===== src/rtl/dump_loader.sv =====
// dump_loader: streams PRG then CHR sector images from a byte source into target memories.
module dump_loader (
  input  logic        sysclk,
  input  logic        reset,
  input  logic        load_dump,
  input  logic [31:0] dump_offset,
  input  logic [15:0] dump_prg_len,
  input  logic [15:0] dump_chr_len,
  output logic        rd_req,
  output logic [31:0] rd_sector,
  input  logic        rd_ack,
  input  logic [7:0]  rd_data,
  input  logic        rd_valid,
  output logic        rd_ready,
  input  logic        mem_ready,
  output logic        mem_we,
  output logic        mem_sel,
  output logic [24:0] mem_addr,
  output logic [7:0]  mem_data,
  output logic        busy,
  output logic        done
);
  typedef enum logic [2:0] {IDLE, REQ, DATA, NEXT, DONE} state_t;
  state_t      state_q;
  logic [31:0] sector_q;
  logic [15:0] chr_q, rem_q, idx_q, rem_d;
  logic [8:0]  cnt_q;
  logic        phase_q, mem_we_q, mem_sel_q, done_q, take;
  logic [24:0] mem_addr_q;
  logic [7:0]  mem_data_q;
  assign take      = rd_valid & rd_ready;
  assign rem_d     = rem_q - 16'd1;
  assign rd_req    = state_q == REQ;
  assign rd_sector = sector_q;
  assign rd_ready  = (state_q == DATA) & mem_ready;
  assign mem_we    = mem_we_q;
  assign mem_sel   = mem_sel_q;
  assign mem_addr  = mem_addr_q;
  assign mem_data  = mem_data_q;
  assign done      = done_q;
  // The start cycle already counts as busy so the CPU is held from the accepting edge on.
  assign busy      = (state_q != IDLE) | (load_dump & reset);
  always_ff @(posedge sysclk or negedge reset) begin
    if (!reset) begin
      state_q    <= IDLE;
      sector_q   <= '0;
      chr_q      <= '0;
      rem_q      <= '0;
      idx_q      <= '0;
      cnt_q      <= '0;
      phase_q    <= 1'b0;
      mem_we_q   <= 1'b0;
      mem_sel_q  <= 1'b0;
      mem_addr_q <= '0;
      mem_data_q <= '0;
      done_q     <= 1'b0;
    end else begin
      mem_we_q <= 1'b0;
      done_q   <= 1'b0;
      case (state_q)
        IDLE: if (load_dump) begin
          chr_q    <= dump_chr_len;
          sector_q <= dump_offset;
          idx_q    <= '0;
          phase_q  <= dump_prg_len == 16'd0;
          rem_q    <= dump_prg_len != 16'd0 ? dump_prg_len : dump_chr_len;
          state_q  <= (dump_prg_len == 16'd0 && dump_chr_len == 16'd0) ? DONE : REQ;
        end
        REQ: if (rd_ack) begin
          state_q <= DATA;
          cnt_q   <= '0;
        end
        DATA: if (take) begin
          mem_we_q   <= 1'b1;
          mem_data_q <= rd_data;
          mem_sel_q  <= phase_q;
          mem_addr_q <= {idx_q, cnt_q};
          cnt_q      <= cnt_q + 9'd1;
          if (cnt_q == 9'd511) state_q <= NEXT;
        end
        NEXT: begin
          sector_q <= sector_q + 32'd1;
          idx_q    <= idx_q + 16'd1;
          rem_q    <= rem_d;
          if (rem_d != 16'd0) state_q <= REQ;
          else if (!phase_q) begin
            phase_q <= 1'b1;
            idx_q   <= '0;
            rem_q   <= chr_q;
            state_q <= chr_q == 16'd0 ? DONE : REQ;
          end else state_q <= DONE;
        end
        DONE: begin
          done_q  <= 1'b1;
          state_q <= IDLE;
        end
        default: state_q <= IDLE;
      endcase
    end
  end
endmodule


===== config.mk =====
export PLATFORM = asap7
export DESIGN_NAME = dump_loader
export DESIGN_NICKNAME = d
export VERILOG_FILES = /design/src/rtl/dump_loader.sv
export SDC_FILE = /design/constraint.sdc
export NUM_CORES = 1
export LEC_CHECK = 0
export ABC_AREA = 1
export BUFFER_PORTS_ARGS = -buffer_cell BUFx2_ASAP7_75t_R
export CAP_MARGIN = 20
export CORE_AREA = 0.5 0.5 14.3 14.5
export CORNER = TC
export CTS_CLUSTER_DIAMETER = 40
export DETAILED_ROUTE_END_ITERATION = 10
export DIE_AREA = 0 0 14.8 15
export PLACE_DENSITY = 0.88
export RECOVER_POWER = 100
export SLEW_MARGIN = 20
export SYNTH_ARGS = -nofsm -noshare
export SYNTH_HDL_FRONTEND = slang
export SYNTH_SLANG_ARGS = --single-unit
export TNS_END_PERCENT = 50

===== constraint.sdc =====
# times in ps, capacitances in fF
create_clock -name sysclk -period 656 [get_ports sysclk]
set_input_delay 32.8 -clock sysclk [delete_from_list [all_inputs] [get_ports sysclk]]
set_output_delay 32.8 -clock sysclk [all_outputs]
set_load 2 [all_outputs]

# == After elaboration in Yosys (flattened, before gate mapping) ==
# Cells that the tools add are included.
# totals
register_bits,129
in_bits,78
output_inout_bits,71
# op_classes
addsub,4
eq_ne,10
n_mux,29
bitwise_logic,4
reduce_logical,16
# op_table
cell,count
$mux W16,7
$pmux W16 S2,2
$pmux W32 S2,1
$logic_not A16 Y1,3
$add A32 B1 Y32 const B,1
$mux W32,1
$reduce_bool A16 Y1,2
$mux W3,8
$mux W9,2
$pmux W9 S2,1
$add A16 B1 Y16 const B,1
$sub A16 B1 Y16 const B,1
$pmux W3 S4,1
$add A9 B1 Y9 const B,1
$eq A9 B9 Y1 const B,1
$eq A3 B2 Y1 const B,2
$ne A2 B2 Y1 const B,3
$reduce_and A2 Y1,3
$reduce_and A3 Y1,2
$mux W1,5
$ne A2 B1 Y1 const B,2
$reduce_and A4 Y1,1
$reduce_bool A2 Y1,2
$and A1 B1 Y1,3
other kinds (7),7

# == Longest topological paths before layout ==
# Gate-level depths: netlist of run 1.
# depth
word_depth,5
mapped_depth,12

# == Least setup slack after synthesis of run 1 ==
# OpenSTA, ideal clock, no wires.
# synth_timing
path_kind,register -> register
start,register rem_q[0]
end,register idx_q[10]
setup_time_ps,26.8
t_arrival_ps,324.6
required_ps,629.2
slack_ps,304.6
path_stages_with_launch,11
n_path_buf,1
synth_period_minus_slack_ps,351.4
cell_sequence,DFFASRHQNx1 > NAND2x2 > NOR2x2 > NAND2x2 > OAI21x1 > NAND2x1 > NOR2x2 > NAND2x2 > OAI21x1 > BUFx6f > OAI22x1
# synth_between
elab_chain_len,4
# synth_lines
item,line,source
from (decl),26,"logic [15:0] chr_q, rem_q, idx_q, rem_d;"
from (signal assigned),66,rem_q <= dump_prg_len != 16'd0 ? dump_prg_len : dump_chr_len;
from (signal assigned),84,rem_q <= rem_d;
from (signal assigned),89,rem_q <= chr_q;
$sub A16 B1 Y16,32,assign rem_d = rem_q - 16'd1;
$reduce_bool A16 Y1,85,if (rem_d != 16'd0) state_q <= REQ;
$mux W16,85,
$pmux W16 S2,60,case (state_q)
to (signal assigned),83,idx_q <= idx_q + 16'd1;
to (decl),26,
# No other way between the ends.
# A chain may end at the register's enable or synchronous reset.

# == Worst setup path in the final report of run 1 ==
# layout_timing
start,register state_q[1]
end,register rem_q[5]
# layout_between
elab_chain_len,3
elab_cells_between_ends,6
cone_classes,eq/ne: 2; mux: 1; reduce/logical: 3
# layout_lines
item,line,source
from (decl),24,state_t state_q;
from (signal assigned),67,state_q <= (dump_prg_len == 16'd0 && dump_chr_len == 16'd0) ? DONE : REQ;
from (signal assigned),90,state_q <= chr_q == 16'd0 ? DONE : REQ;
$eq A3 B2 Y1 / $logic_not A3 Y1 (equally long branches),60,
$reduce_bool A2 Y1 (no source line) / $ne A2 B2 Y1 (equally long branches),n/a,
$reduce_and A2 Y1 (no source line),n/a,
# Several ways; a longest one is shown, not always the timed one.

==> reports/results.ini, run 1 <==
[run_status]
outcome=finished with violations
violations=slew limit

[clocking]
clk_latency_ps=88
cts_made_buffers=17
htreeDepth=4
clockBufferDepth=2
post_cts_resized=0
clkTransAtPathRegs_ps=18
cts_tree=done
cts_hold_buf=100
postCtsSetupBuffers=0
cts-root-buf=BUFx4
cts.sinks=129

[synthesis]
yosys-top-cells-area=DFFASRHQNx1 42%, NOR2x1 6.9%, AO21x1 6.5%
yosysWarnings=1
synth_async_sr_flop_share=1.00
ys_seq_elements=129
syn_inst=866
synth-main-ff-cell=DFFASRHQNx1
synth_largest_area_cell=DFFASRHQNx1
synthMostInstantiatedCell=INVx1
seq_area_frac_synth=0.423
synth_area_um2=116
syn_area_per_cell_um2=0.134
netlist_top_cells_count=149 x INVx1, 129 x DFFASRHQNx1, 91 x NOR2x1
synth_cell_types=32
yosysTopAreaCellShare=0.423

[timing]
fmax_mhz=1990
hold_viol=0
tns_ps=0
maxSlewHeadroom=-0.329
rsz0062_at_grt=false
fin_skew_ps=7.01
slew_viol_final=174
period_share=0.768
setup_viol=0
tightest_slew_ps=425
fin_crit_ps=504
fin_ws_ps=152

[critical_path]
crit_required_ps=731
reg2reg_from=state_q[1]
r2r_cells=9
crit_fanout=35
start_kind=register
cp-end-kind=register
r2r_setup_slack_ps=152
critPathCapture=rem_q[5]
r2r_end=rem_q[5]
critPathLaunch=state_q[1]
arrival_ps=579
path_class=reg2reg

[global_routing]
grt_pass1_vias=8729
grt_overflow=0
grt_pass1_wl_um=4100
grt_use_total=0.143
grt_max_degree=100

[placement]
gp_congestion=0.567
hpwl_um=1680
io_buffer_count=148
dp_slack_ps=206

[route]
dr.pass1.iters=4
first_iter_violations=326
drt_drc_violations_left=0
route.final.wire_length_um=2550
routedWlPerCell_um=1.88
num_vias=9493
ant_nets=0
viasPerCell=7.00

[layout]
drive_gt1_frac=0.295
multi_input_area_um2=57.3
fill_cells=871
regArea_um2=48.9
syn2layout_area_growth_pct=25.9
diodes=0
final_nets=1319

[power]
pwr-share-comb=0.495
switching_share=0.426
p_per_area_nw_per_um2=9430
intPower_w=0.000788
power_switching_w=0.000584
pwr-share-clk=0.173
irDropWorstVdd_mv=2.86
p_leak_nw=97.6
design_power_total_w=0.00137
pwr-share-seq=0.332

[floorplanning]
io_pins=149
start_util=0.612
die_x_um=14.8
die_h_um=15
row_count=51
die_area_um2=222
fp.coreArea_um2=189

[hold_path]
holdCritPathClass=in2reg
min_from=dump_offset[21]

[job]
cap_violations=0

==> state kept, by name, summed over array words and instances (netlist names) <==
signal     flops
state_q        3
mem_we         1
rem_q         16
cnt_q          9
mem_sel        1
mem_addr      25
chr_q         16
rd_sector     32
idx_q         16
mem_data       8
done           1
phase_q        1
==> power by group through the flow <==
stage / sequential (W) / combinational [W] / clock [W]
2_1_floorplan: 0.000442 / 0.000549 / 0
3_3_place_gp: 0.000455 / 0.000652 / 0
3_5_place_dp: 0.000457 / 0.000662 / 0
4_1_cts: 0.000453 / 0.000674 / 0.000237
5_1_grt: 0.000462 / 0.000710 / 0.000246
6_report: 0.000455 / 0.000680 / 0.000238
==> worst max-delay path, cell delays in order (launching register included) <==
cell and delay (ps):
DFFASRHQNx1 73, AND3x1 31, BUFx2 67, AND2x2 42, BUFx2 72, INVx1 94
OR3x1 51, OA21x2 27, OAI21x1 9, NOR2x1 12
==> layout make-up <==
| class | count | area share |
|---|---|---|
| Sequential cell | 129 | 0.336 |
| Tap cell | 102 | 0.0204 |
| Multi-Input combinational cell | 551 | 0.394 |
| Timing Repair Buffer | 263 | 0.132 |
| Tie cell | 129 | 0.0388 |
| Clock buffer | 22 | 0.0283 |
| Clock inverter | 10 | 0.00621 |
| Inverter | 150 | 0.0451 |
==> placed cells by master (no fill, tap or decap), drive strengths merged, types with 4 or more instances in the layout <==
cell type	count
BUF	285
INV	160
DFFASRHQN	129
TIEHI	129
NOR2	95
AO21	86
NAND2	81
AND3	38
OAI21	37
AOI21	35
AO32	29
XOR2	24
AND2	20
OA21	17
NAND3	13
OAI22	12
OR3	11
OR4	11
AND4	10
NOR3	8
AOI22	8
AO221	7
OR2	4
==> cells by family after synthesis <==
logic type             count (synthesis)  share of synthesized area
XOR/XNOR                              26                     0.0360
buffers and inverters                185                     0.0798
other                                  1                   0.000378
AO/OA/AOI/OAI                        234                      0.219
AND/OR/NAND/NOR                      291                      0.242
flip-flops                           129                      0.423
==> metal layers <==
| metal | global-route usage | vias up | wire length (µm) |
|---|---|---|---|
| M4 | 0.0360 | 120 | 348 |
| M3 | 0.296 | 878 | 1330 |
| M7 | 0 | - | 0 |
| M6 | 0 | 0 | 0 |
| M5 | 0.0398 | 2 | 83 |
| M2 | 0.331 | 5009 | 787 |
| M1 | - | 3484 | - |
==> worst min-delay path by stage <==
| stage | end | slack, ps | depth (start not counted) |
|---|---|---|---|
| after CTS | rd_sector[28] | 0.3 | 5 |
| after floorplan | chr_q[0] | 12 | 0 |
| final | rd_sector[21] | 2 | 4 |
| after global placement | mem_addr[16] | 48 | 1 |
| after detailed placement | mem_addr[17] | 48 | 1 |
| after global routing | chr_q[7] | -0.6 | 4 |
==> through the flow <==
stage               hold slack, ps  area, µm²  utilization  instances
floorplan                     11.6        121            -        994
global placement              48.0        133        0.704       1215
detailed placement            47.7        133        0.704       1215
CTS                          0.309        145        0.770       1347
global route                -0.609        146        0.771       1356
finish                        2.00        146        0.771       1356
No activity file was read; power rests on OpenSTA's default activity.
==> run 2, diff against run 1 <==
--- a/config.mk
+++ b/config.mk
@@ -8,12 +8,12 @@
 export ABC_AREA = 1
 export BUFFER_PORTS_ARGS = -buffer_cell BUFx2_ASAP7_75t_R
 export CAP_MARGIN = 20
-export CORE_AREA = 0.5 0.5 14.3 14.5
+export CORE_AREA = 0.5 0.5 15.6 15.8
 export CORNER = TC
 export CTS_CLUSTER_DIAMETER = 40
 export DETAILED_ROUTE_END_ITERATION = 10
-export DIE_AREA = 0 0 14.8 15
-export PLACE_DENSITY = 0.88
+export DIE_AREA = 0 0 16.1 16.3
+export PLACE_DENSITY = 0.78
 export RECOVER_POWER = 100
 export SLEW_MARGIN = 20
 export SYNTH_ARGS = -nofsm -noshare
==> constraint.sdc (replaced) <==
# times in ps, capacitances in fF
create_clock -name sysclk -period 460 [get_ports sysclk]
set_input_delay 23 -clock sysclk [delete_from_list [all_inputs] [get_ports sysclk]]
set_output_delay 23 -clock sysclk [all_outputs]
set_load 2 [all_outputs]
==> reports/results.ini, run 2 (synthesis gave the netlist of run 1 again) <==
[placement]
io_buffer_count=148  ; unchanged
hpwl_um=1680  ; -0.43%
dpl-instance-area_um2=134  ; +0.49%
gp_congestion=0.586  ; +3.2%
dp_slack_ps=97.1  ; -109 ps

[floorplanning]
row_count=56  ; +9.8%
die_x_um=16.1  ; +8.8%
die_area_um2=262  ; +18%
fp.coreArea_um2=227  ; +20%
die_h_um=16.3  ; +8.7%
io_pins=149  ; unchanged
start_util=0.510  ; -0.103

[power]
switching_share=0.413  ; -0.0130
irDropWorstVdd_mv=5.98  ; +110%
intPower_w=0.00117  ; +49%
power_switching_w=0.000825  ; +41%
pwr-share-seq=0.323  ; -0.009
pwr-share-comb=0.506  ; +0.011
p_per_area_nw_per_um2=13200  ; +40%
p_leak_nw=103  ; +5.7%
pwr-share-clk=0.172  ; about the same

[critical_path]
crit_buf_inv=1  ; -2
crit_required_ps=515  ; -216 ps
arrival_ps=461  ; -119 ps
cp-end-kind=register
crit_fanout=16  ; -54%
path_delay_family=simple AND/OR/NAND/NOR gates
crit_chain=NAND2x2 -> NOR2x1 -> NAND2x1 -> OAI21x1 -> NAND2x1 -> NOR2x2 -> NAND2x2 -> OAI21x1 -> BUFx3 -> OAI22x1
start_kind=register
critPathSlowestCell=DFFASRHQNx1
slowest_delay_ps=79  ; -15 ps
path_class=reg2reg

[route]
first_iter_violations=202  ; -38%
viasPerCell=6.60  ; -5.7%
routedWlPerCell_um=1.76  ; -6.5%
num_vias=9454  ; -0.41%
drt_drc_violations_left=0  ; unchanged
m4_wirelength_um=255  ; -27%
wl_m2_um=912  ; +16%
route.final.wire_length_um=2520  ; -1.3%
m3_length_um=1280  ; -4.0%
dr.pass1.iters=4  ; unchanged
ant_nets=0  ; unchanged

[timing]
slew_viol_final=14  ; -92%
maxSlewHeadroom=-0.00493  ; +0.324
fin_skew_ps=6.68  ; -0.328 ps
tightest_slew_ps=322  ; -104 ps
period_share=0.882  ; +0.114
hold_ws_ps=2.25  ; +0.246 ps
setup_viol=0  ; unchanged
hold_viol=0  ; unchanged
fin_ws_ps=54.4  ; -97.8 ps
tns_ps=0  ; unchanged
fin_crit_ps=406  ; -98.2 ps
fmax_mhz=2470  ; +24%
rsz0062_at_grt=false

[global_routing]
grt_use_total=0.119  ; -0.0240
grt_overflow=0  ; unchanged
grt_pass1_wl_um=4130  ; +0.71%
grt_pass1_vias=8836  ; +1.2%
grt_max_degree=74  ; -26%

[layout]
most-common-layout-cells=324 x BUFx2, 150 x INVx1, 129 x DFFASRHQNx1, 129 x TIEHIx1, 92 x NOR2x1
final_common_cell=BUFx2
final_nets=1386  ; +5.1%
diodes=0  ; unchanged
largest_reg_flops=32  ; unchanged
syn2layout_area_growth_pct=30.6
finalInstanceArea_um2=151  ; +3.8%
drive_gt1_frac=0.331  ; +0.0360

[clocking]
cts.sinks=129  ; unchanged
cts_tree=done
cts_made_buffers=17  ; unchanged
clockBufferDepth=2  ; unchanged
clk_latency_ps=85  ; -2 ps
post_cts_resized=0  ; unchanged
htreeDepth=4  ; unchanged
cts-root-buf=BUFx4
postCtsSetupBuffers=0  ; unchanged
clkTransAtPathRegs_ps=15  ; -3 ps
cts_hold_buf=169  ; +69%

[hold_path]
holdCritPathClass=in2reg

[run_status]
violations=slew limit
outcome=finished with violations

[job]
cap_violations=0  ; unchanged

## run 2: path summary, 6_finish.rpt
| path | startpoint | end | slack (ps) | cells after the start |
|---|---|---|---|---|
| hold / removal | dump_chr_len[3] | rem_q[3] | 2 | 5 |
| setup / recovery | rem_q[0] | idx_q[3] | 54 | 10 |
| min in group asynchronous | reset | mem_addr[17] | 46 | 4 |
| max in group asynchronous | reset | rem_q[7] | 317 | 4 |
| setup reg to reg | rem_q[0] | idx_q[3] | 54 | 10 |
| hold reg to reg | idx_q[7] | idx_q[7] | 58 | 1 |
## run 2: final cells by class
| class | instances | area, µm² |
|---|---|---|
| multi-input cells | 551 | 57.4 |
| well taps | 112 | 3.27 |
| clock inverters | 7 | 0.569 |
| repair buffers | 330 | 24.2 |
| inverters | 150 | 6.56 |
| clock buffers | 24 | 4.55 |
| fillers | 1162 | 75.9 |
| flip-flops and latches | 129 | 48.9 |
| tie cells | 129 | 5.64 |
## run 2: metrics by stage
| stage | cells | total power [W] | util |
|---|---|---|---|
| 4_1_cts | 1429 | 0.00200 | 0.666 |
| 3_3_place_gp | 1229 | 0.00159 | 0.589 |
| 2_1_floorplan | 994 | 0.00141 | - |
| 5_1_grt | 1432 | 0.00207 | 0.666 |
| 6_report | 1432 | 0.00200 | 0.666 |
| 3_5_place_dp | 1229 | 0.00160 | 0.589 |
## run 2: per-layer routing
layer,up-vias,global-route usage,part of all wire
M5,0,0.0258,0.029
M2,5083,0.283,0.36
M6,0,0,0
M7,-,0,0
M3,655,0.246,0.51
M1,3617,-,-
M4,99,0.0291,0.10
## run 2: worst min-delay path: stages
cell and delay (ps):
BUFx2 15, BUFx2 20, AOI21x1 11, AO21x1 19, OAI21x1 10
## run 2: power by group through the flow
stage,clock network (W),logic [W],registers (W)
floorplan,0,0.000783,0.000630
global placement,0,0.000938,0.000648
detailed placement,0,0.000945,0.000651
CTS,0.000345,0.00101,0.000645
global route,0.000355,0.00106,0.000656
finish,0.000343,0.00101,0.000645
